This design was run with modified .lib files in place of the original ASAP7 PDK's. Gate delays, capacitances and power were changed (see the excerpt below), so these are not the results of the original ASAP7. The PDK's .lef, .gds and wire RC files are unchanged.

--- src/rtl/uart_cmd_rx_if.sv ---
// Bundle of the serial input and the command/status outputs of uart_cmd_rx.
// The slave modport is the receiver's view; master is the host-side view.
interface uart_cmd_rx_if;
    logic        rx_in;
    logic        cmd_valid;
    logic [7:0]  cmd_code;
    logic [15:0] cmd_data;
    logic        frame_err;
    logic        chk_err;
    logic        busy;

    modport master (
        output rx_in,
        input  cmd_valid, cmd_code, cmd_data, frame_err, chk_err, busy
    );

    modport slave (
        input  rx_in,
        output cmd_valid, cmd_code, cmd_data, frame_err, chk_err, busy
    );
endinterface

--- src/rtl/uart_cmd_rx.sv ---
// Host-to-board command receiver: 8N1 deserialiser running on a 16x clock,
// followed by a parser for 5-byte frames {HEADER, cmd, dh, dl, cmd^dh^dl}.
module uart_cmd_rx #(
    parameter int unsigned OVERSAMPLE = 16,
    parameter logic [7:0]  HEADER     = 8'hA5,
    parameter int unsigned TIMEOUT    = 480
) (
    input logic          clock,
    input logic          reset,
    uart_cmd_rx_if.slave bus
);

    localparam int unsigned      CNT_W    = $clog2(OVERSAMPLE + 1);
    localparam int unsigned      TO_W_RAW = $clog2(TIMEOUT + 1);
    localparam int unsigned      TO_W     = (TO_W_RAW > 9) ? TO_W_RAW : 9;
    localparam logic [CNT_W-1:0] CNT_ONE  = CNT_W'(1);
    localparam logic [CNT_W-1:0] HALF_M1  = CNT_W'(OVERSAMPLE / 2 - 1);
    localparam logic [CNT_W-1:0] FULL     = CNT_W'(OVERSAMPLE);
    localparam logic [TO_W-1:0]  TO_ONE   = TO_W'(1);
    localparam logic [TO_W-1:0]  TO_LIM   = TO_W'(TIMEOUT);

    typedef enum logic [2:0] {
        S_IDLE,
        S_START,
        S_DATA,
        S_STOP,
        S_WAIT_HIGH
    } bit_state_t;

    typedef enum logic [2:0] {
        P_HDR,
        P_CMD,
        P_DH,
        P_DL,
        P_CHK
    } parse_state_t;

    logic             r_sync1;
    logic             r_sync2;
    logic             w_rx_s;
    logic             w_start_edge;

    bit_state_t       r_bstate;
    logic [CNT_W-1:0] r_bcnt;
    logic [2:0]       r_bit_idx;
    logic [7:0]       r_shift;
    logic             r_byte_valid;
    logic             r_frame_err;

    parse_state_t     r_pstate;
    logic [TO_W-1:0]  r_idle_cnt;
    logic [7:0]       r_sh_cmd;
    logic [7:0]       r_sh_dh;
    logic [7:0]       r_sh_dl;
    logic             r_cmd_valid;
    logic             r_chk_err;
    logic [7:0]       r_cmd_code;
    logic [15:0]      r_cmd_data;
    logic             r_busy;

    assign w_rx_s       = r_sync2;
    assign w_start_edge = (r_bstate == S_IDLE) && !w_rx_s;

    // Two-flop synchroniser for the asynchronous serial line (idles high).
    always_ff @(posedge clock) begin
        if (!reset) begin
            r_sync1 <= 1'b1;
            r_sync2 <= 1'b1;
        end else begin
            r_sync1 <= bus.rx_in;
            r_sync2 <= r_sync1;
        end
    end

    // Bit FSM: start validation, 8 LSB-first data bits, stop check, break hold-off.
    // r_bcnt counts cycles since the start edge (or since the previous sample),
    // so the start sample lands OVERSAMPLE/2-1 cycles after the edge.
    always_ff @(posedge clock) begin
        if (!reset) begin
            r_bstate     <= S_IDLE;
            r_bcnt       <= '0;
            r_bit_idx    <= '0;
            r_shift      <= '0;
            r_byte_valid <= 1'b0;
            r_frame_err  <= 1'b0;
        end else begin
            r_byte_valid <= 1'b0;
            r_frame_err  <= 1'b0;
            case (r_bstate)
                S_IDLE: begin
                    r_bcnt <= '0;
                    if (!w_rx_s) begin
                        r_bstate <= S_START;
                        r_bcnt   <= CNT_ONE;
                    end
                end
                S_START: begin
                    if (r_bcnt == HALF_M1) begin
                        if (w_rx_s) begin
                            r_bstate <= S_IDLE;
                            r_bcnt   <= '0;
                        end else begin
                            r_bstate  <= S_DATA;
                            r_bcnt    <= CNT_ONE;
                            r_bit_idx <= '0;
                        end
                    end else begin
                        r_bcnt <= r_bcnt + CNT_ONE;
                    end
                end
                S_DATA: begin
                    if (r_bcnt == FULL) begin
                        r_shift   <= {w_rx_s, r_shift[7:1]};
                        r_bcnt    <= CNT_ONE;
                        r_bit_idx <= r_bit_idx + 3'd1;
                        if (r_bit_idx == 3'd7) begin
                            r_bstate <= S_STOP;
                        end
                    end else begin
                        r_bcnt <= r_bcnt + CNT_ONE;
                    end
                end
                S_STOP: begin
                    if (r_bcnt == FULL) begin
                        r_bcnt <= '0;
                        if (w_rx_s) begin
                            r_byte_valid <= 1'b1;
                            r_bstate     <= S_IDLE;
                        end else begin
                            r_frame_err <= 1'b1;
                            r_bstate    <= S_WAIT_HIGH;
                        end
                    end else begin
                        r_bcnt <= r_bcnt + CNT_ONE;
                    end
                end
                S_WAIT_HIGH: begin
                    if (w_rx_s) begin
                        r_bstate <= S_IDLE;
                    end
                end
                default: begin
                    r_bstate <= S_IDLE;
                    r_bcnt   <= '0;
                end
            endcase
        end
    end

    // Parser FSM with inter-byte idle timeout; outputs load only on an accepted frame.
    always_ff @(posedge clock) begin
        if (!reset) begin
            r_pstate    <= P_HDR;
            r_idle_cnt  <= '0;
            r_sh_cmd    <= '0;
            r_sh_dh     <= '0;
            r_sh_dl     <= '0;
            r_cmd_valid <= 1'b0;
            r_chk_err   <= 1'b0;
            r_cmd_code  <= '0;
            r_cmd_data  <= '0;
            r_busy      <= 1'b0;
        end else begin
            r_cmd_valid <= 1'b0;
            r_chk_err   <= 1'b0;
            if (r_byte_valid) begin
                r_idle_cnt <= '0;
                case (r_pstate)
                    P_HDR: begin
                        if (r_shift == HEADER) begin
                            r_pstate <= P_CMD;
                            r_busy   <= 1'b1;
                        end
                    end
                    P_CMD: begin
                        r_sh_cmd <= r_shift;
                        r_pstate <= P_DH;
                    end
                    P_DH: begin
                        r_sh_dh  <= r_shift;
                        r_pstate <= P_DL;
                    end
                    P_DL: begin
                        r_sh_dl  <= r_shift;
                        r_pstate <= P_CHK;
                    end
                    P_CHK: begin
                        if (r_shift == (r_sh_cmd ^ r_sh_dh ^ r_sh_dl)) begin
                            r_cmd_code  <= r_sh_cmd;
                            r_cmd_data  <= {r_sh_dh, r_sh_dl};
                            r_cmd_valid <= 1'b1;
                        end else begin
                            r_chk_err <= 1'b1;
                        end
                        r_pstate <= P_HDR;
                        r_busy   <= 1'b0;
                    end
                    default: begin
                        r_pstate <= P_HDR;
                        r_busy   <= 1'b0;
                    end
                endcase
            end else if (r_frame_err) begin
                r_pstate   <= P_HDR;
                r_busy     <= 1'b0;
                r_idle_cnt <= '0;
            end else if (w_start_edge) begin
                r_idle_cnt <= '0;
            end else if ((r_pstate != P_HDR) && (r_bstate == S_IDLE)) begin
                if (r_idle_cnt == TO_LIM) begin
                    r_pstate   <= P_HDR;
                    r_busy     <= 1'b0;
                    r_idle_cnt <= '0;
                end else begin
                    r_idle_cnt <= r_idle_cnt + TO_ONE;
                end
            end
        end
    end

    assign bus.cmd_valid = r_cmd_valid;
    assign bus.cmd_code  = r_cmd_code;
    assign bus.cmd_data  = r_cmd_data;
    assign bus.frame_err = r_frame_err;
    assign bus.chk_err   = r_chk_err;
    assign bus.busy      = r_busy;

endmodule

--- src/flat_wrapper.sv ---
// flat-port wrapper written by rule: the top's interface ports become plain ports
module uart_cmd_rx_flat 
#(
    parameter int unsigned OVERSAMPLE = 16,
    parameter logic [7:0]  HEADER     = 8'hA5,
    parameter int unsigned TIMEOUT    = 480
)
  (clock, reset, bus_rx_in, bus_cmd_valid, bus_cmd_code, bus_cmd_data, bus_frame_err, bus_chk_err, bus_busy);
  uart_cmd_rx_if bus_i ();
  input logic clock;
  input logic reset;
  input wire logic [$bits(bus_i.rx_in)-1:0] bus_rx_in;
  output wire logic [$bits(bus_i.cmd_valid)-1:0] bus_cmd_valid;
  output wire logic [$bits(bus_i.cmd_code)-1:0] bus_cmd_code;
  output wire logic [$bits(bus_i.cmd_data)-1:0] bus_cmd_data;
  output wire logic [$bits(bus_i.frame_err)-1:0] bus_frame_err;
  output wire logic [$bits(bus_i.chk_err)-1:0] bus_chk_err;
  output wire logic [$bits(bus_i.busy)-1:0] bus_busy;
  assign bus_i.rx_in = bus_rx_in;
  assign bus_cmd_valid = bus_i.cmd_valid;
  assign bus_cmd_code = bus_i.cmd_code;
  assign bus_cmd_data = bus_i.cmd_data;
  assign bus_frame_err = bus_i.frame_err;
  assign bus_chk_err = bus_i.chk_err;
  assign bus_busy = bus_i.busy;
  uart_cmd_rx #(.OVERSAMPLE(OVERSAMPLE), .HEADER(HEADER), .TIMEOUT(TIMEOUT)) u_core (.clock(clock), .reset(reset), .bus(bus_i));
endmodule
--- config.mk ---
export PLATFORM = asap7
export DESIGN_NAME = uart_cmd_rx_flat
export DESIGN_NICKNAME = d
export VERILOG_FILES = /design/src/rtl/uart_cmd_rx_if.sv /design/src/rtl/uart_cmd_rx.sv /design/src/flat_wrapper.sv
export SDC_FILE = /design/constraint.sdc
export NUM_CORES = 1
export LEC_CHECK = 0
export ABC_AREA = 1
export BC_NLDM_LIB_FILES = /design/modified/asap7sc7p5t_AO_RVT_FF_nldm_211120.lib /design/modified/asap7sc7p5t_INVBUF_RVT_FF_nldm_220122.lib /design/modified/asap7sc7p5t_OA_RVT_FF_nldm_211120.lib /design/modified/asap7sc7p5t_SIMPLE_RVT_FF_nldm_211120.lib /design/modified/asap7sc7p5t_SEQ_RVT_FF_nldm_220123.lib
export BUFFER_PORTS_ARGS = -buffer_cell BUFx2_ASAP7_75t_R
export CAP_MARGIN = 20
export CORE_MARGIN = 1
export CORE_UTILIZATION = 55
export CORNER = BC
export CTS_BUF_LIST = BUFx16f_ASAP7_75t_R
export CTS_CLUSTER_DIAMETER = 20
export CTS_CLUSTER_SIZE = 40
export DETAILED_ROUTE_END_ITERATION = 16
export PLACE_DENSITY_LB_ADDON = 0.3
export SKIP_CTS_REPAIR_TIMING = 1
export SLEW_MARGIN = 20
export SYNTH_ARGS = -nofsm -noshare
export SYNTH_HDL_FRONTEND = slang
export SYNTH_SLANG_ARGS = --single-unit
--- constraint.sdc ---
# times in ps, capacitances in fF
create_clock -name clock -period 270 [get_ports clock]
set_input_delay 40.5 -clock clock [delete_from_list [all_inputs] [get_ports clock]]
set_output_delay 40.5 -clock clock [all_outputs]
set_load 5 [all_outputs]
--- asap7_excerpts/config.mk ---
# From asap7/config.mk (excerpt)
# The design's config.mk overrides what is set with ?=.
export DONT_USE_CELLS          = *x1p*_ASAP7* *xp*_ASAP7*
export DONT_USE_CELLS          += SDF* ICG*
export MIN_ROUTING_LAYER       ?= M2
export MIN_CLK_ROUTING_LAYER   ?= M4
export MAX_ROUTING_LAYER       ?= M7
--- asap7_excerpts/tech.lef ---
# From asap7/lef/asap7_tech_1x_201209.lef (excerpt)
LAYER M2
  TYPE ROUTING ;
  DIRECTION HORIZONTAL ;
  WIDTH 0.018 ;
  PITCH 0.045 0.036 ;
END M2
LAYER M3
  TYPE ROUTING ;
  DIRECTION VERTICAL ;
  PITCH 0.036 ;
  WIDTH 0.018 ;
END M3
LAYER M4
  TYPE ROUTING ;
  DIRECTION HORIZONTAL ;
  PITCH 0.048 ;
  WIDTH 0.024 ;
END M4
LAYER M5
  TYPE ROUTING ;
  DIRECTION VERTICAL ;
  PITCH 0.048 ;
  WIDTH 0.024 ;
END M5
LAYER M6
  TYPE ROUTING ;
  DIRECTION HORIZONTAL ;
  PITCH 0.064 ;
  WIDTH 0.032 ;
END M6
LAYER M7
  TYPE ROUTING ;
  DIRECTION VERTICAL ;
  PITCH 0.064 ;
  WIDTH 0.032 ;
  TYPE ROUTING ;
  DIRECTION VERTICAL ;
END M7
# From asap7/lef/asap7sc7p5t_28_R_1x_220121a.lef (excerpt)
SITE asap7sc7p5t
  CLASS CORE ;
  SIZE 0.054 BY 0.270 ;
END asap7sc7p5t
--- asap7_excerpts/setRC.tcl ---
# From asap7/setRC.tcl (excerpt)
# kohm/um and fF/um, for estimates until the routed wires are extracted.
set_layer_rc -layer M2 -resistance 4.62311E-02 -capacitance 1.84542E-01
set_layer_rc -layer M3 -resistance 3.63251E-02 -capacitance 1.53955E-01
set_layer_rc -layer M4 -resistance 2.03083E-02 -capacitance 1.89434E-01
set_layer_rc -layer M5 -resistance 1.93005E-02 -capacitance 1.71593E-01
set_layer_rc -layer M6 -resistance 1.18619E-02 -capacitance 1.76146E-01
set_layer_rc -layer M7 -resistance 1.25311E-02 -capacitance 1.47030E-01
set_wire_rc -signal -resistance 3.23151E-02 -capacitance 1.73323E-01
set_wire_rc -clock -resistance 5.13971E-02 -capacitance 1.44549E-01
--- asap7_excerpts/modified/cells.lib ---
/* modified .lib (not the original values) */
/* Excerpt of the modified library that the flow read. It holds, for a selection of cell families,
   the type with the most instances after synthesis of run 1. It also covers part of the worst setup
   path after synthesis of run 1. Delay tables are given for some arcs of that path, cut to the rows
   and columns near its slews and loads. Of an arc's conditions, only those that set its delay on
   the path are kept. The other tables are samples, cut to their first index points. All files have
   the units and conditions of the first. Other cells, attributes and tables are omitted. */
/* /design/modified/asap7sc7p5t_AO_RVT_FF_nldm_211120.lib (modified) */
library (asap7sc7p5t_AO_RVT_FF_nldm_211120) {
  delay_model : table_lookup;
  capacitive_load_unit (1,ff);
  leakage_power_unit : "1pW";
  time_unit : "1ps";
  voltage_unit : "1V";
  nom_voltage : 0.77;
  lu_table_template (delay_template_7x7_x1) {
    variable_1 : input_net_transition;
    variable_2 : total_output_net_capacitance;
  }
  cell (AO21x1_ASAP7_75t_R) {
    area : 0.08748;
    leakage_power () {
      value : 94.3174;
    }
    pin (Y) {
      direction : output;
      function : "(A1 * A2) + (B)";
      timing () {
        related_pin : "A1";
        timing_sense : positive_unate;
        timing_type : combinational;
        cell_rise (delay_template_7x7_x1) {
          index_1 ("5, 10, 20");
          index_2 ("0.72, 1.44, 2.88");
          values ( \
            "22.7652, 26.9649, 34.4871", \
            "24.3861, 28.5927, 36.105", \
            "27.0699, 31.3534, 38.9456" \
          );
        }
      }
    }
    pin (A1) {
      direction : input;
      capacitance : 0.607608;
      rise_capacitance : 0.607608;
      fall_capacitance : 0.599365;
    }
    pin (A2) {
      direction : input;
      capacitance : 0.62149;
      rise_capacitance : 0.62149;
      fall_capacitance : 0.621321;
    }
    pin (B) {
      direction : input;
      capacitance : 0.621774;
      rise_capacitance : 0.614282;
      fall_capacitance : 0.621774;
    }
  }
}
/* /design/modified/asap7sc7p5t_INVBUF_RVT_FF_nldm_220122.lib (modified) */
library (asap7sc7p5t_INVBUF_RVT_FF_nldm_211120) {
  lu_table_template (delay_template_7x7_x1) {
    variable_1 : input_net_transition;
    variable_2 : total_output_net_capacitance;
  }
  cell (BUFx2_ASAP7_75t_R) {
    area : 0.0729;
    leakage_power () {
      value : 91.3275;
    }
    pin (Y) {
      direction : output;
      function : "A";
    }
    pin (A) {
      direction : input;
      capacitance : 0.657828;
      rise_capacitance : 0.657828;
      fall_capacitance : 0.657445;
    }
  }
  cell (BUFx6f_ASAP7_75t_R) {
    area : 0.1458;
    pin (Y) {
      direction : output;
      function : "A";
      timing () {
        related_pin : "A";
        timing_sense : positive_unate;
        timing_type : combinational;
        cell_rise (delay_template_7x7_x1) {
          index_1 ("10, 20, 40");
          index_2 ("2.88, 5.76, 11.52");
          values ( \
            "14.1583, 16.0343, 19.2666", \
            "16.9723, 18.8701, 22.1164", \
            "20.8276, 22.7785, 26.1062" \
          );
        }
      }
    }
    pin (A) {
      direction : input;
      capacitance : 1.5198;
      rise_capacitance : 1.5198;
      fall_capacitance : 1.51577;
    }
  }
  cell (INVx1_ASAP7_75t_R) {
    area : 0.04374;
    leakage_power () {
      value : 26.093;
    }
    pin (Y) {
      direction : output;
      function : "!A";
      timing () {
        related_pin : "A";
        timing_sense : negative_unate;
        timing_type : combinational;
        cell_rise (delay_template_7x7_x1) {
          index_1 ("5, 10, 20");
          index_2 ("0.72, 1.44, 2.88");
          values ( \
            "7.92801, 10.9425, 16.8454", \
            "10.1841, 13.5095, 19.3858", \
            "13.377, 17.7941, 24.7544" \
          );
        }
      }
    }
    pin (A) {
      direction : input;
      capacitance : 0.868319;
      rise_capacitance : 0.868271;
      fall_capacitance : 0.868319;
    }
  }
}
/* /design/modified/asap7sc7p5t_OA_RVT_FF_nldm_211120.lib (modified) */
library (asap7sc7p5t_OA_RVT_FF_nldm_211120) {
  lu_table_template (delay_template_7x7_x1) {
    variable_1 : input_net_transition;
    variable_2 : total_output_net_capacitance;
  }
  power_lut_template (power_template_7x7_x1) {
    variable_1 : input_transition_time;
    variable_2 : total_output_net_capacitance;
  }
  cell (OA211x2_ASAP7_75t_R) {
    area : 0.11664;
    leakage_power () {
      value : 126.35;
    }
    pin (Y) {
      direction : output;
      function : "(A1 * B * C) + (A2 * B * C)";
      internal_power () {
        related_pin : "C";
        when : "(!A1 * A2 * B)";
        rise_power (power_template_7x7_x1) {
          index_1 ("5, 10");
          index_2 ("1.44, 2.88, 5.76");
          values ( \
            "0.152379, 0.156362, 0.162493", \
            "0.150966, 0.154814, 0.160998" \
          );
        }
      }
    }
    pin (A1) {
      direction : input;
      capacitance : 0.503284;
      rise_capacitance : 0.499074;
      fall_capacitance : 0.503284;
    }
    pin (A2) {
      direction : input;
      capacitance : 0.53049;
      rise_capacitance : 0.530162;
      fall_capacitance : 0.53049;
    }
    pin (B) {
      direction : input;
      capacitance : 0.406426;
      rise_capacitance : 0.406426;
      fall_capacitance : 0.400171;
    }
    pin (C) {
      direction : input;
      capacitance : 0.415953;
      rise_capacitance : 0.415953;
      fall_capacitance : 0.408402;
    }
  }
  cell (OAI21x1_ASAP7_75t_R) {
    area : 0.11664;
    pin (Y) {
      direction : output;
      function : "(!A1 * !A2) + (!B)";
      timing () {
        related_pin : "A2";
        timing_sense : negative_unate;
        timing_type : combinational;
        cell_fall (delay_template_7x7_x1) {
          index_1 ("5, 10, 20");
          index_2 ("0.72, 1.44, 2.88");
          values ( \
            "9.51808, 11.8192, 16.3303", \
            "10.9118, 13.3655, 17.9005", \
            "12.9666, 15.739, 20.7175" \
          );
        }
      }
    }
    pin (A1) {
      direction : input;
      capacitance : 1.15247;
      rise_capacitance : 1.15247;
      fall_capacitance : 1.13918;
    }
    pin (A2) {
      direction : input;
      capacitance : 1.0034;
      rise_capacitance : 1.00218;
      fall_capacitance : 1.0034;
    }
    pin (B) {
      direction : input;
      capacitance : 1.28237;
      rise_capacitance : 1.28179;
      fall_capacitance : 1.28237;
    }
  }
}
/* /design/modified/asap7sc7p5t_SIMPLE_RVT_FF_nldm_211120.lib (modified) */
library (asap7sc7p5t_SIMPLE_RVT_FF_nldm_250407) {
  lu_table_template (delay_template_7x7) {
    variable_1 : input_net_transition;
    variable_2 : total_output_net_capacitance;
  }
  power_lut_template (power_template_7x7) {
    variable_1 : input_transition_time;
    variable_2 : total_output_net_capacitance;
  }
  cell (AND2x2_ASAP7_75t_R) {
    area : 0.08748;
    cell_leakage_power : 84.0783;
    leakage_power () {
      value : 84.0783;
    }
    pin (Y) {
      direction : output;
      function : "(A * B)";
      timing () {
        related_pin : "A";
        timing_sense : positive_unate;
        timing_type : combinational;
        cell_rise (delay_template_7x7) {
          index_1 ("5, 10, 20");
          index_2 ("1.44, 2.88");
          values ( \
            "16.5656, 19.4021", \
            "17.6713, 20.5051", \
            "19.6446, 22.4934" \
          );
        }
      }
    }
    pin (A) {
      direction : input;
      capacitance : 0.588148;
      rise_capacitance : 0.588148;
      fall_capacitance : 0.576405;
    }
    pin (B) {
      direction : input;
      capacitance : 0.600091;
      rise_capacitance : 0.599185;
      fall_capacitance : 0.600091;
    }
  }
  cell (NAND2x1_ASAP7_75t_R) {
    area : 0.08748;
    cell_leakage_power : 75.2135;
    leakage_power () {
      value : 75.2135;
    }
    pin (Y) {
      direction : output;
      function : "(!A) + (!B)";
      timing () {
        related_pin : "A";
        timing_sense : negative_unate;
        timing_type : combinational;
        cell_rise (delay_template_7x7) {
          index_1 ("20, 40");
          index_2 ("1.44, 2.88, 5.76");
          values ( \
            "19.392, 24.7685, 34.9165", \
            "25.8358, 32.8412, 44.2068" \
          );
        }
      }
      internal_power () {
        related_pin : "B";
        rise_power (power_template_7x7) {
          index_1 ("5, 10");
          index_2 ("0.72, 1.44");
          values ( \
            "0.220143, 0.240688", \
            "0.200784, 0.218608" \
          );
        }
      }
    }
    pin (A) {
      direction : input;
      capacitance : 0.927923;
      rise_capacitance : 0.927923;
      fall_capacitance : 0.898967;
    }
    pin (B) {
      direction : input;
      capacitance : 0.929273;
      rise_capacitance : 0.927888;
      fall_capacitance : 0.929273;
    }
  }
  cell (NAND2x2_ASAP7_75t_R) {
    area : 0.1458;
    pin (Y) {
      direction : output;
      function : "(!A) + (!B)";
      timing () {
        related_pin : "A";
        timing_sense : negative_unate;
        timing_type : combinational;
        cell_rise (delay_template_7x7) {
          index_1 ("10, 20");
          index_2 ("1.44, 2.88, 5.76");
          values ( \
            "12.3402, 15.0196, 20.2223", \
            "16.1373, 19.3445, 24.7723" \
          );
        }
      }
    }
    pin (A) {
      direction : input;
      capacitance : 1.80522;
      rise_capacitance : 1.80522;
      fall_capacitance : 1.75112;
    }
    pin (B) {
      direction : input;
      capacitance : 1.91071;
      rise_capacitance : 1.90744;
      fall_capacitance : 1.91071;
    }
  }
  cell (NOR2x1_ASAP7_75t_R) {
    area : 0.08748;
    cell_leakage_power : 36.6983;
    leakage_power () {
      value : 36.6983;
    }
    pin (Y) {
      direction : output;
      function : "(!A * !B)";
    }
    pin (A) {
      direction : input;
      capacitance : 0.936918;
      rise_capacitance : 0.905365;
      fall_capacitance : 0.936918;
    }
    pin (B) {
      direction : input;
      capacitance : 0.949603;
      rise_capacitance : 0.949603;
      fall_capacitance : 0.947918;
    }
  }
  cell (NOR2x2_ASAP7_75t_R) {
    area : 0.1458;
    pin (Y) {
      direction : output;
      function : "(!A * !B)";
      timing () {
        related_pin : "A";
        timing_sense : negative_unate;
        timing_type : combinational;
        cell_fall (delay_template_7x7) {
          index_1 ("5, 10, 20");
          index_2 ("1.44, 2.88, 5.76, 11.52");
          values ( \
            "10.3296, 13.0108, 18.17, 28.2818", \
            "12.5855, 15.2941, 20.4832, 30.6256", \
            "15.9662, 19.3998, 25.163, 35.3808" \
          );
        }
      }
    }
    pin (A) {
      direction : input;
      capacitance : 1.81315;
      rise_capacitance : 1.75335;
      fall_capacitance : 1.81315;
    }
    pin (B) {
      direction : input;
      capacitance : 1.91486;
      rise_capacitance : 1.91486;
      fall_capacitance : 1.91123;
    }
  }
  cell (OR4x1_ASAP7_75t_R) {
    area : 0.10206;
    cell_leakage_power : 64.8756;
    leakage_power () {
      value : 64.8756;
    }
    pin (Y) {
      direction : output;
      function : "(A) + (B) + (C) + (D)";
      timing () {
        related_pin : "A";
        timing_sense : positive_unate;
        timing_type : combinational;
        cell_rise (delay_template_7x7) {
          index_1 ("5, 10");
          index_2 ("0.72, 1.44");
          values ( \
            "14.4995, 17.4933", \
            "16.5712, 19.5686" \
          );
        }
      }
    }
    pin (A) {
      direction : input;
      capacitance : 0.610945;
      rise_capacitance : 0.610945;
      fall_capacitance : 0.609503;
    }
    pin (B) {
      direction : input;
      capacitance : 0.57069;
      rise_capacitance : 0.559994;
      fall_capacitance : 0.57069;
    }
    pin (C) {
      direction : input;
      capacitance : 0.569471;
      rise_capacitance : 0.557689;
      fall_capacitance : 0.569471;
    }
    pin (D) {
      direction : input;
      capacitance : 0.586312;
      rise_capacitance : 0.573503;
      fall_capacitance : 0.586312;
    }
  }
  cell (XOR2x1_ASAP7_75t_R) {
    area : 0.17496;
    pin (Y) {
      direction : output;
      function : "(A * !B) + (!A * B)";
      timing () {
        related_pin : "B";
        timing_sense : positive_unate;
        timing_type : combinational;
        when : "!A";
        cell_fall (delay_template_7x7) {
          index_1 ("20, 40, 80, 160");
          index_2 ("0.72, 1.44");
          values ( \
            "27.3426, 29.2411", \
            "33.7584, 35.7271", \
            "42.9561, 45.0477", \
            "56.2612, 58.5626" \
          );
        }
      }
    }
    pin (A) {
      direction : input;
      capacitance : 2.12556;
      rise_capacitance : 2.12556;
      fall_capacitance : 2.10962;
    }
    pin (B) {
      direction : input;
      capacitance : 2.12115;
      rise_capacitance : 2.12115;
      fall_capacitance : 2.0444;
    }
  }
  cell (XOR2x2_ASAP7_75t_R) {
    area : 0.16038;
    cell_leakage_power : 167.183;
    leakage_power () {
      value : 167.183;
    }
    pin (Y) {
      direction : output;
      function : "(A * !B) + (!A * B)";
    }
    pin (A) {
      direction : input;
      capacitance : 1.24478;
      rise_capacitance : 1.1484;
      fall_capacitance : 1.24478;
    }
    pin (B) {
      direction : input;
      capacitance : 1.35217;
      rise_capacitance : 1.35217;
      fall_capacitance : 1.344;
    }
  }
}
/* /design/modified/asap7sc7p5t_SEQ_RVT_FF_nldm_220123.lib (modified) */
library (asap7sc7p5t_SEQ_RVT_FF_nldm_220123) {
  lu_table_template (delay_template_7x7) {
    variable_1 : input_net_transition;
    variable_2 : total_output_net_capacitance;
  }
  power_lut_template (passive_power_template_7x1) {
    variable_1 : input_transition_time;
  }
  cell (DFFHQNx1_ASAP7_75t_R) {
    area : 0.2916;
    leakage_power () {
      value : 183.852;
    }
    pin (QN) {
      direction : output;
      function : "IQN";
      timing () {
        related_pin : "CLK";
        timing_sense : non_unate;
        timing_type : rising_edge;
        cell_fall (delay_template_7x7) {
          index_1 ("5, 10, 20");
          index_2 ("5.76, 11.52, 23.04");
          values ( \
            "56.9808, 73.6795, 104.48", \
            "58.708, 75.3901, 106.209", \
            "61.7735, 78.4898, 109.276" \
          );
        }
      }
    }
    pin (CLK) {
      direction : input;
      capacitance : 0.475029;
      rise_capacitance : 0.470879;
      fall_capacitance : 0.475029;
      internal_power () {
        when : "(!D * !QN)";
        fall_power (passive_power_template_7x1) {
          index_1 ("5, 10, 20");
          values ( \
            "0.671543, 0.666122, 0.661298" \
          );
        }
      }
    }
    pin (D) {
      direction : input;
      capacitance : 0.565429;
      rise_capacitance : 0.565429;
      fall_capacitance : 0.563523;
    }
    ff (IQN,IQNN) {
      clocked_on : "CLK";
      next_state : "!D";
    }
  }
}
# results with the modified .lib
### Use of the excerpt's cells after synthesis of run 1

Cells by type:

| cell | count | total area (um^2) |
|---|---|---|
| INVx1 | 90 | 3.937 |
| DFFHQNx1 | 86 | 25.078 |
| NAND2x1 | 70 | 6.124 |
| AND2x2 | 42 | 3.674 |
| OA211x2 | 35 | 4.082 |
| OAI21x1 | 33 | 3.849 |
| NOR2x1 | 33 | 2.887 |
| XOR2x2 | 18 | 2.887 |
| BUFx2 | 13 | 0.948 |
| NOR2x2 | 11 | 1.604 |
| AO21x1 | 8 | 0.700 |
| NAND2x2 | 4 | 0.583 |
| OR4x1 | 3 | 0.306 |
| XOR2x1 | 2 | 0.350 |
| BUFx6f | 1 | 0.146 |
| types not in the excerpt (16) | 71 | 8.588 |
| all cells | 520 | 65.741 |

### Slew, load and delay along the worst setup path after synthesis of run 1

No wires, ideal clock.

| launch | value |
|---|---|
| path type | register to register |
| launch clock arrival | 0.0 ps |

Arcs:

| cell | arc | transitions | input transition (ps) | load (fF) | cell delay (ps) | arrival at the output (ps) |
|---|---|---|---|---|---|---|
| DFFHQNx1 | CLK -> QN | rise -> fall | 0.0 | 7.42 | 60.1 | 60.1 |
| XOR2x1 | B -> Y | fall -> fall | 51.8 | 0.90 | 37.0 | 97.0 |
| NAND2x1 | A -> Y | fall -> rise | 24.5 | 1.81 | 22.3 | 119.3 |
| NAND2x2 | A -> Y | rise -> fall | 25.7 | 1.75 | 11.1 | 130.4 |
| NAND2x2 | A -> Y | fall -> rise | 14.7 | 1.75 | 14.8 | 145.2 |
| NOR2x2 | A -> Y | rise -> fall | 16.2 | 3.25 | 18.5 | 163.7 |
| NAND3x2 | B -> Y | fall -> rise | 21.3 | 3.76 | 23.8 | 187.5 |
| BUFx6f | A -> Y | rise -> rise | 30.5 | 8.26 | 22.4 | 209.9 |
| BUFx12f | A -> Y | rise -> rise | 13.6 | 9.97 | 17.3 | 227.1 |
| OAI21x1 | A2 -> Y | rise -> fall | 10.7 | 1.91 | 15.0 | 242.2 |
| NOR2x2 | B -> Y | fall -> rise | 25.6 | 0.57 | 12.1 | 254.2 |

| at the end point | value |
|---|---|
| arrival time | 254.2 ps |
| required time | 254.4 ps |
| path slack | 0.2 ps |

# results with the modified .lib
==> metrics.yaml, run 1 <==
finish:
  nets: 576
  fillers: 619
  antenna_cells: 0
  area_growth_pct: 13.6
  layout_common_cells: "93 x INVx1, 81 x DFFHQNx1, 67 x NAND2x1"
  final_common_cell: "INVx1"
  utilization: 0.637
  drive_above_1_share: 0.367
  multi_input_area_sq_um: 35.1
  regArea_sq_um: 25.2
status:
  status: "complete, no violations"
worst_hold_path:
  worstHoldPathType: "primary input to flip-flop"
power_and_ir_drop:
  pwr-share-seq: 0.424
  p_int_uw: 815
  p_leak_uw: 0.0559
  p_sw_uw: 296
  pwr-share-clk: 0.437
  ir_drop_uv: 10200
  combPwrFrac: 0.139
  swShare: 0.267
  power_density_nw_per_um2: 14900
floorplan:
  die_area_sq_um: 167
  core_area_sq_um: 117
  fp.dieW_um: 12.9
  rows: 40
  pin_count: 31
  die_y_um: 12.9
  start_util: 0.561
place:
  port_buffers: 30
  dp_hpwl_um: 725
  pre_cts_slack_ps: 5.93
  place.gp.congestion: 0.538
route:
  drtPass1Iterations: 4
  wl_m2_um: 419
  wl_um: 972
  drtIter0Drc: 107
  drc: 0
  drtAntennaViolNets: 0
  routed-wl-m3_um: 465
  dr_total_vias: 4068
  wl_m4_um: 58
  top_layer: "M5"
  via_per_inst: 6.21
  wl_per_cell_um: 1.48
clock_tree:
  root_buffer: "BUFx16f"
  clk_latency_ps: 44
  cts_htree_levels: 3
  clkTransAtPathRegs_ps: 9
  cts_sinks: 86
  numCtsBuffers: 9
  cts_tree: "done"
  clk_path_buf_depth: 2
global_route:
  grt_pass1_wl_mm: 1.66
  grt_overflow: 0
  grt_max_degree: 40
  grt_pass1_vias: 3852
  grt.total_usage: 0.0755
synth:
  synthDistinctLibCells: 31
  synthArstFlopShare: 0
  avgSynthCellArea_sq_um: 0.126
  ys.flop_type: "DFFHQNx1"
  synth-seq-cells: 86
  netlist_instances: 520
  yosysWarnings: 1
  synth_area_sq_um: 65.7
  yosysSeqAreaShare: 0.381
  synth_nets: 523
worst_setup_path:
  cp.arrival_ps: 291
  required_ps: 298
  worstSetupPathType: "flip-flop to flip-flop"
  cp-end-kind: "flip-flop"
  startpoint_type: "flip-flop"
  cp_max_fo: 15
sta:
  fmax_ghz: 3.81
  fin_worst_skew_ps: 3.79
  tightestPinTransition_ps: 127
  min_period_over_period: 0.973
  setup_ws_ps: 7.40
  min_period_ps: 263
  setup_viol: 0
  hold_viol: 0
  slew_violations: 0
  relSlewSlack: 0.604
  rsz0062_at_grt: "yes"
run:
  drv_cap: 0
[layout make-up]
type | count | area share
clock inverter | 4 | 0.00254
timing repair buffer | 61 | 0.0672
sequential | 86 | 0.337
multi-input combinational | 324 | 0.470
tap | 80 | 0.0313
inverter | 91 | 0.0535
clock buffer | 9 | 0.0387
[flip-flops by register name, summed over array words and instances (netlist names), 3 cells and up]
| name | count |
|---|---|
| u_core.r_sh_cmd | 8 |
| u_core.r_bcnt | 5 |
| u_core.r_idle_cnt | 9 |
| u_core.r_sh_dl | 8 |
| u_core.r_bit_idx | 3 |
| u_core.bus.cmd_data | 16 |
| u_core.r_bstate | 3 |
| u_core.r_sh_dh | 8 |
| u_core.r_pstate | 3 |
| u_core.r_shift | 8 |
| u_core.bus.cmd_code | 8 |
[routing by layer]
| layer | up-vias | global-route usage |
|---|---|---|
| M6 | 0 | 0 |
| M4 | 26 | 0.0204 |
| M2 | 2179 | 0.173 |
| M3 | 138 | 0.146 |
| M5 | 0 | 0.0308 |
| M7 | - | 0 |
| M1 | 1725 | - |
[synth_stat cells, types with 11 or more instances]
cell type  instances  area, sq um
OA21x2            12         1.22
OAI21x1           33         3.85
DFFHQNx1          86         25.1
AND3x1            23         2.01
BUFx2             13        0.948
XOR2x2            18         2.89
OA211x2           35         4.08
AND2x2            42         3.67
NOR2x1            33         2.89
NAND2x1           70         6.12
INVx1             90         3.94
NOR2x2            11         1.60
[kinds of logic (layout without fill, tap and decap cells)]
family / count (synthesis) / in the layout / share of synthesized area
xor+xnor: 31 / 31 / 0.0770
compound gates: 92 / 92 / 0.158
simple gates: 201 / 201 / 0.296
flops: 86 / 86 / 0.381
buf+inv: 110 / 165 / 0.0876
[power by group through the flow]
stage / sequential, uW / clock (uW) / combinational (uW)
after CTS: 472 / 490 / 155
final: 472 / 485 / 155
after global placement: 483 / 0 / 153
after global routing: 472 / 505 / 163
after floorplan: 483 / 0 / 125
after detailed placement: 484 / 0 / 154
[final timing paths]
check	cells past startpoint	startpoint	end	slack, ps
min reg2reg	1	u_core.r_sync1$_SDFF_PN1_	u_core.r_sync2$_SDFF_PN1_	34
max reg2reg	9	u_core.r_sh_cmd[7]$_SDFFE_PN0P_	u_core.bus.cmd_code[6]$_SDFFE_PN0P_	7
min	2	bus_rx_in	u_core.r_sync1$_SDFF_PN1_	18
max	9	u_core.r_sh_cmd[7]$_SDFFE_PN0P_	u_core.bus.cmd_code[6]$_SDFFE_PN0P_	7
[worst max-delay path, cell delays in order, from the launching register on]
cell and delay (ps):
DFFHQNx2 60, XOR2x1 31, NAND2x1 21, NAND2x2 11
NAND2x2 15, NOR2x2 19, NAND3x2 24, BUFx3 32
OAI21x1 16, NOR2x1 17
[metrics by stage]
stage | hold slack (ps) | std cells | area, sq um | power [uW] | setup TNS [ps]
after floorplan | 35.1 | 520 | 65.7 | 609 | 0
after global placement | 35.3 | 639 | 71.1 | 636 | 0
after detailed placement | 36.2 | 639 | 71.1 | 638 | 0
after CTS | 16.7 | 652 | 74.1 | 1120 | 0
after global routing | 17.2 | 655 | 74.6 | 1140 | -4.32
final | 18.1 | 655 | 74.6 | 1110 | 0
Note: power is estimated with default switching activity, not from simulation.
==> run 2: changes to the inputs <==
--- a/config.mk
+++ b/config.mk
@@ -5,7 +5,6 @@
 export SDC_FILE = /design/constraint.sdc
 export NUM_CORES = 1
 export LEC_CHECK = 0
-export ABC_AREA = 1
 export BC_NLDM_LIB_FILES = /design/modified/asap7sc7p5t_AO_RVT_FF_nldm_211120.lib /design/modified/asap7sc7p5t_INVBUF_RVT_FF_nldm_220122.lib /design/modified/asap7sc7p5t_OA_RVT_FF_nldm_211120.lib /design/modified/asap7sc7p5t_SIMPLE_RVT_FF_nldm_211120.lib /design/modified/asap7sc7p5t_SEQ_RVT_FF_nldm_220123.lib
 export BUFFER_PORTS_ARGS = -buffer_cell BUFx2_ASAP7_75t_R
 export CAP_MARGIN = 20
@@ -16,6 +15,7 @@
 export CTS_CLUSTER_DIAMETER = 20
 export CTS_CLUSTER_SIZE = 40
 export DETAILED_ROUTE_END_ITERATION = 16
+export HOLD_SLACK_MARGIN = 8.0
 export PLACE_DENSITY_LB_ADDON = 0.3
 export SKIP_CTS_REPAIR_TIMING = 1
 export SLEW_MARGIN = 20
# results with the modified .lib
==> run 2 against run 1 <==
Compared with the run above: the flow now finishes with violations (setup timing); sequential cell count unchanged; die area shrank 6.0%; via count increased by 5.3%; utilization rose by 2.5 points; combinational power fell by 90%; largest cell class unchanged.
==> metrics.yaml, run 2 <==
status:
  status: "finished, violations left"
  violations: "setup timing"
route:
  dr_total_vias: 4285  # +5.3%
  drtPass1Iterations: 6  # +2
  routed-wl-m3_um: 538  # +16%
  drtAntennaViolNets: 0  # unchanged
  via_per_inst: 7.00  # +13%
  wl_mm: 1.07  # +9.7%
  drc: 0  # unchanged
  wl_per_cell_um: 1.74  # +17%
  wl_m4_um: 90  # +55%
  wl_m2_um: 410  # -2.1%
  drtIter0Drc: 125  # +17%
finish:
  largest_reg_flops: 16  # unchanged
  antenna_cells: 0  # unchanged
  layout_common_cells: "84 x DFFHQNx1, 80 x INVx1, 60 x OA211x2"
  stdcell_count: 612  # -6.6%
  final_common_cell: "DFFHQNx1"
  area_growth_pct: 16.4
  drive_above_1_share: 0.371  # +0.00431
  nets: 536  # -6.9%
worst_setup_path:
  worstSetupPathType: "flip-flop to flip-flop"
  r2r_cells: 7  # -2
  path_cells: "XNOR2x1 > XNOR2x1 > OR4x1 > BUFx6f > NOR3x2 > BUFx3 > OA211x2"
  cp.depth: 7  # -2
  cp_slowest_cell: "DFFHQNx1"
  crit_buf_inv: 2  # +1
  timing.rr.end: "u_core.bus.cmd_data[14]$_SDFFE_PN0P_"
  required_ps: 300  # +2 ps
  startpoint_type: "flip-flop"
  cp-end-kind: "flip-flop"
  crit_path_max_incr_delay_ps: 49  # -10 ps
  cp.arrival_ps: 306  # +15 ps
  cpLargestDelayFamily: "simple AND/OR/NAND/NOR gates"
  critical_path.most_common_cell: "XNOR2x1"
  r2r_setup_slack_ps: -6  # -13 ps
  cp_max_fo: 14  # -1
  timing.rr.start: "u_core.r_shift[5]$_SDFFE_PN0P_"
synth:
  synthArstFlopShare: 0  # unchanged
  avgSynthCellArea_sq_um: 0.130  # +2.8%
  synth_area_sq_um: 61.1  # -7.1%
  yosysMostFrequentCell: "DFFHQNx1"
  netlist_instances: 470  # -9.6%
  synth_nets: 473  # -9.6%
  synth_area_leaders: "DFFHQNx1 41%, OA211x2 11%, NAND2x1 5.7%, INVx1 5.7%, OR4x1 5.0%"
  yosys-top-cells-count: "86 x DFFHQNx1, 79 x INVx1, 60 x OA211x2"
  yosysSeqAreaShare: 0.410  # +0.0289
  ys.flop_type: "DFFHQNx1"
  synthDistinctLibCells: 33  # +6.5%
  synth_top_area_cell: "DFFHQNx1"
  synth_top_area_share: 0.410  # +0.0289
  synth-seq-cells: 86  # unchanged
  yosysWarnings: 1  # unchanged
clock_tree:
  clkTransAtPathRegs_ps: 10  # about the same
  numCtsBuffers: 9  # unchanged
  cts_tree: "done"
  cts_sinks: 86  # unchanged
  clk_path_buf_depth: 2  # unchanged
  root_buffer: "BUFx16f"
  cts_htree_levels: 3  # unchanged
  clk_latency_ps: 43  # about the same
sta:
  setup_ws_ps: -5.58  # -13.0 ps
  tightestPinTransition_ps: 109  # -17.6 ps
  relSlewSlack: 0.659  # +0.0551
  whs_ps: 15.9  # -2.25 ps
  min_period_over_period: 1.02  # +0.0481
  rsz0062_at_grt: "yes"
  setup_viol: 24  # +24
  fmax_ghz: 3.63  # -4.7%
  min_period_ps: 276  # +13.0 ps
  slew_violations: 0  # unchanged
  fin_worst_skew_ps: 3.40  # -0.394 ps
  hold_viol: 0  # unchanged
global_route:
  grt_overflow: 0  # unchanged
  grt_pass1_wl_mm: 1.76  # +5.9%
  grt_max_degree: 46  # +15%
  grt_pass1_vias: 3921  # +1.8%
  grt.total_usage: 0.0829  # +0.00743
place:
  port_buffers: 30  # unchanged
  dp_hpwl_um: 751  # +3.7%
  place.gp.congestion: 0.539  # +0.20%
  place_inst: 595  # -6.9%
power_and_ir_drop:
  ir_drop_uv: 7050  # -31%
  p_leak_uw: 0.0575  # +2.9%
  power_density_nw_per_um2: 13400  # -9.7%
floorplan:
  pin_count: 31  # unchanged
  rows: 38  # -5.0%
  die_y_um: 12.5  # -3.0%
  die_area_sq_um: 157  # -6.0%
  core_area_sq_um: 107  # -8.3%
  fp.dieW_um: 12.5  # -3.0%
  start_util: 0.569  # +0.00768
worst_hold_path:
  worstHoldPathType: "primary input to flip-flop"
  whs_path_depth: 2  # unchanged
  whs_endpoint: "u_core.bus.busy$_SDFFE_PN0P_"
  worstHoldStart: "reset"
run:
  drv_cap: 0  # unchanged
==> run 2: cell types whose count changed in the layout (fill, tap and decap cells not counted), moves of 13 or more <==
| cell | previous run | this run |
|---|---|---|
| AND2x2 | 42 | 9 |
| OAI21x1 | 33 | 5 |
| OR3x1 | 0 | 13 |
| OR4x1 | 3 | 30 |
| INVx1 | 93 | 80 |
| NAND2x1 | 67 | 40 |
| NOR2x1 | 33 | 9 |
| OA211x2 | 35 | 60 |
| BUFx3 | 29 | 50 |
==> run 2: routing by layer <==
layer  vias to the layer above  GRT usage  share of wire
M6                           0          0              0
M1                        1711          -              -
M4                          31     0.0173          0.084
M3                         257      0.168           0.50
M5                           0     0.0292          0.025
M7                           -          0              0
M2                        2286      0.189           0.38
==> run 2: through the flow <==
| stage | setup TNS (ps) | setup WS, ps | instance area (sq um) | utilization | power [uW] |
|---|---|---|---|---|---|
| floorplan | -159 | -8.10 | 61.2 | - | 471 |
| global placement | -27.5 | -2.58 | 67.6 | 0.629 | 473 |
| detailed placement | -86.9 | -4.84 | 67.6 | 0.629 | 474 |
| CTS | -75.4 | -4.57 | 70.7 | 0.658 | 960 |
| global route | -250 | -11.6 | 71.1 | 0.662 | 975 |
| finish | -114 | -5.58 | 71.1 | 0.662 | 956 |
==> run 2: logic make-up after synthesis <==
logic type,synth area share
and+or+nand+nor,0.224
buffers and inverters,0.0981
AOI/OAI and AO/OA,0.190
DFF,0.410
xor gates and xnor gates,0.0773
==> run 2: report_power, final <==
| group | switching [uW] | internal (uW) |
|---|---|---|
| logic | 10.6 | 4.74 |
| clock network | 194 | 300 |
| registers | 1.10 | 445 |
| total | 206 | 750 |
==> run 2: worst max-delay path by stage <==
stage,startpoint,end,slack (ps)
after floorplan,u_core.r_shift[5]$_SDFFE_PN0P_,u_core.bus.cmd_code[3]$_SDFFE_PN0P_,-8
after global placement,u_core.r_sh_dl[0]$_SDFFE_PN0P_,u_core.bus.cmd_data[12]$_SDFFE_PN0P_,-3
after detailed placement,u_core.r_sh_dl[0]$_SDFFE_PN0P_,u_core.bus.cmd_data[12]$_SDFFE_PN0P_,-5
after CTS,u_core.r_shift[5]$_SDFFE_PN0P_,u_core.bus.cmd_data[13]$_SDFFE_PN0P_,-5
after global routing,u_core.r_sh_dh[5]$_SDFFE_PN0P_,u_core.bus.cmd_data[8]$_SDFFE_PN0P_,-12
final,u_core.r_shift[5]$_SDFFE_PN0P_,u_core.bus.cmd_data[14]$_SDFFE_PN0P_,-6
==> run 2: cell type report <==
type | instances | area (sq um)
fillers | 544 | 36.3
flip-flops and latches | 86 | 25.1
inverters | 79 | 3.46
repair buffers | 83 | 7.00
well taps | 76 | 2.22
clock inverters | 5 | 0.292
clock buffers | 9 | 2.89
multi-input cells | 274 | 30.2
==> run 2: worst reg2reg max path: cells and delay by family, from the launching register on <==
kind	cells	stage delay, ps
buffers and inverters	2	51
AO/OA/AOI/OAI	1	32
AND/OR/NAND/NOR	2	75
XOR/XNOR	2	56
flip-flops	1	49
==> run 3: changes to the inputs <==
--- a/config.mk
+++ b/config.mk
@@ -16,6 +16,7 @@
 export CTS_CLUSTER_SIZE = 40
 export DETAILED_ROUTE_END_ITERATION = 16
 export HOLD_SLACK_MARGIN = 8.0
+export MAX_ROUTING_LAYER = M5
 export PLACE_DENSITY_LB_ADDON = 0.3
 export SKIP_CTS_REPAIR_TIMING = 1
 export SLEW_MARGIN = 20
==> constraint.sdc (replaced) <==
# times in ps, capacitances in fF
create_clock -name clock -period 230 [get_ports clock]
set_input_delay 34.5 -clock clock [delete_from_list [all_inputs] [get_ports clock]]
set_output_delay 34.5 -clock clock [all_outputs]
set_load 5 [all_outputs]
# results with the modified .lib
==> run 3 against run 2 <==
Compared with the run above: the flow still finishes with violations (setup timing); cell count is 6.2% higher; combinational power increased by 42%; via count rose by 2.4%; sequential power grew 17%; critical path depth shrank 1; critical path type unchanged; highest routed layer unchanged.
==> metrics.yaml, run 3 (same netlist as run 2, synthesis figures left out) <==
finish:
  drive_above_1_share: 0.430  # +0.0590
  area_growth_pct: 23.1
  utilization: 0.700  # +0.0378
  stdcell_count: 650  # +6.2%
  fin_area_sq_um: 75.2  # +5.7%
  fillers: 517  # -5.0%
  largest_reg_flops: 16  # unchanged
  nets: 573  # +6.9%
  layout_common_cells: "80 x DFFHQNx1, 78 x INVx1, 78 x BUFx3"
  final_common_cell: "DFFHQNx1"
  antenna_cells: 0  # unchanged
route:
  drc: 0  # unchanged
  via_per_inst: 6.75  # -3.6%
  drtAntennaViolNets: 0  # unchanged
  drtIter0Drc: 87  # -30%
  wl_per_cell_um: 1.69  # -2.9%
  dr_total_vias: 4387  # +2.4%
  drtPass1Iterations: 3  # -3
  wl_mm: 1.10  # +3.1%
status:
  violations: "setup timing"
  status: "finished, violations left"
worst_setup_path:
  cp.arrival_ps: 317  # +11 ps
  cp-end-kind: "flip-flop"
  cp_max_fo: 23  # +9
  crit_buf_inv: 1  # -1
  startpoint: "u_core.r_sh_dh[4]$_SDFFE_PN0P_"
  startpoint_type: "flip-flop"
  cp_slowest_cell: "OR4x1"
  worstSetupPathType: "flip-flop to flip-flop"
  required_ps: 266  # -34 ps
  path_cells: "XNOR2x1 > XNOR2x1 > OR4x1 > BUFx6f > OR4x1 > OA211x2"
  crit_path_max_incr_delay_ps: 52  # +2 ps
  timing.rr.start: "u_core.r_sh_dh[4]$_SDFFE_PN0P_"
  cpLargestDelayFamily: "simple AND/OR/NAND/NOR gates"
place:
  place_inst: 622  # +4.5%
  pre_cts_slack_ps: -53.2  # -48.3 ps
  dp_hpwl_um: 778  # +3.6%
  port_buffers: 30  # unchanged
  place.gp.congestion: 0.593  # +10%
  place_area_sq_um: 70.5  # +4.3%
clock_tree:
  numCtsBuffers: 9  # unchanged
  clk_path_buf_depth: 2  # unchanged
  cts_htree_levels: 3  # unchanged
  cts_sinks: 86  # unchanged
  root_buffer: "BUFx16f"
  clkTransAtPathRegs_ps: 11  # about the same
  cts_tree: "done"
  clk_latency_ps: 44  # about the same
floorplan:
  core_area_sq_um: 107  # unchanged
  die_area_sq_um: 157  # unchanged
  fp.dieW_um: 12.5  # unchanged
  die_y_um: 12.5  # unchanged
  rows: 38  # unchanged
  pin_count: 31  # unchanged
  start_util: 0.569  # unchanged
global_route:
  grt_pass1_vias: 4024  # +2.6%
  grt.total_usage: 0.110  # +0.0270
  grt_pass1_wl_mm: 1.80  # +2.1%
  grt_max_degree: 52  # +13%
  grt_overflow: 0  # unchanged
sta:
  setup_ws_ps: -51.0  # -45.4 ps
  rsz0062_at_grt: "yes"
  slew_violations: 0  # unchanged
  relSlewSlack: 0.722  # +0.0628
  fin_setup_tns_ps: -1224  # -1110 ps
  fmax_ghz: 3.56  # -1.9%
  hold_viol: 0  # unchanged
  min_period_ps: 281  # +5.38 ps
  tightestPinTransition_ps: 88.9  # -20.1 ps
  min_period_over_period: 1.22  # +0.201
  fin_worst_skew_ps: 3.66  # +0.254 ps
  setup_viol: 34  # +42%
power_and_ir_drop:
  p_leak_uw: 0.0640  # +11%
  ir_drop_uv: 7890  # +12%
  power_density_nw_per_um2: 15000  # +12%
worst_hold_path:
  worstHoldStart: "bus_rx_in"
  worstHoldPathType: "primary input to flip-flop"
run:
  drv_cap: 0  # unchanged
==> run 3: final cells by class <==
class	instances	area, sq um	area share
Sequential cell	86	25.2	0.335
Clock buffer	9	2.89	0.0384
Timing Repair Buffer	120	10.6	0.141
Multi-Input combinational cell	274	30.4	0.405
Clock inverter	6	0.335	0.00446
Tap cell	76	2.22	0.0295
Inverter	79	3.54	0.0471
==> run 3: metal layers <==
| layer | GRT usage | wire length, um | vias to the layer above |
|---|---|---|---|
| M1 | - | - | 1788 |
| M2 | 0.194 | 439 | 2341 |
| M3 | 0.168 | 549 | 236 |
| M4 | 0.0250 | 86 | 22 |
| M5 | 0.0251 | 25 | 0 |
| M6 | - | 0 | 0 |
| M7 | - | 0 | - |
==> run 3: path summary, 6_finish.rpt <==
kind	endpoint	slack (ps)	depth (start not counted)
max	u_core.bus.cmd_code[3]$_SDFFE_PN0P_	-51	6
min	u_core.r_sync1$_SDFF_PN1_	10	2
max reg2reg	u_core.bus.cmd_code[3]$_SDFFE_PN0P_	-51	6
min reg2reg	u_core.r_sync2$_SDFF_PN1_	36	1
==> run 3: power breakdown <==
group          internal (uW)  switching [uW]  total, uW
Clock                    354             230        584
Combinational           8.07            13.8       21.9
Sequential               522            1.28        524
Total                    884             245       1130
==> run 3: through the flow <==
| step | power, uW | hold WS (ps) |
|---|---|---|
| global route | 1150 | 8.21 |
| floorplan | 554 | 35.1 |
| finish | 1130 | 10.5 |
| CTS | 1130 | 9.91 |
| detailed placement | 559 | 36.0 |
| global placement | 559 | 35.7 |
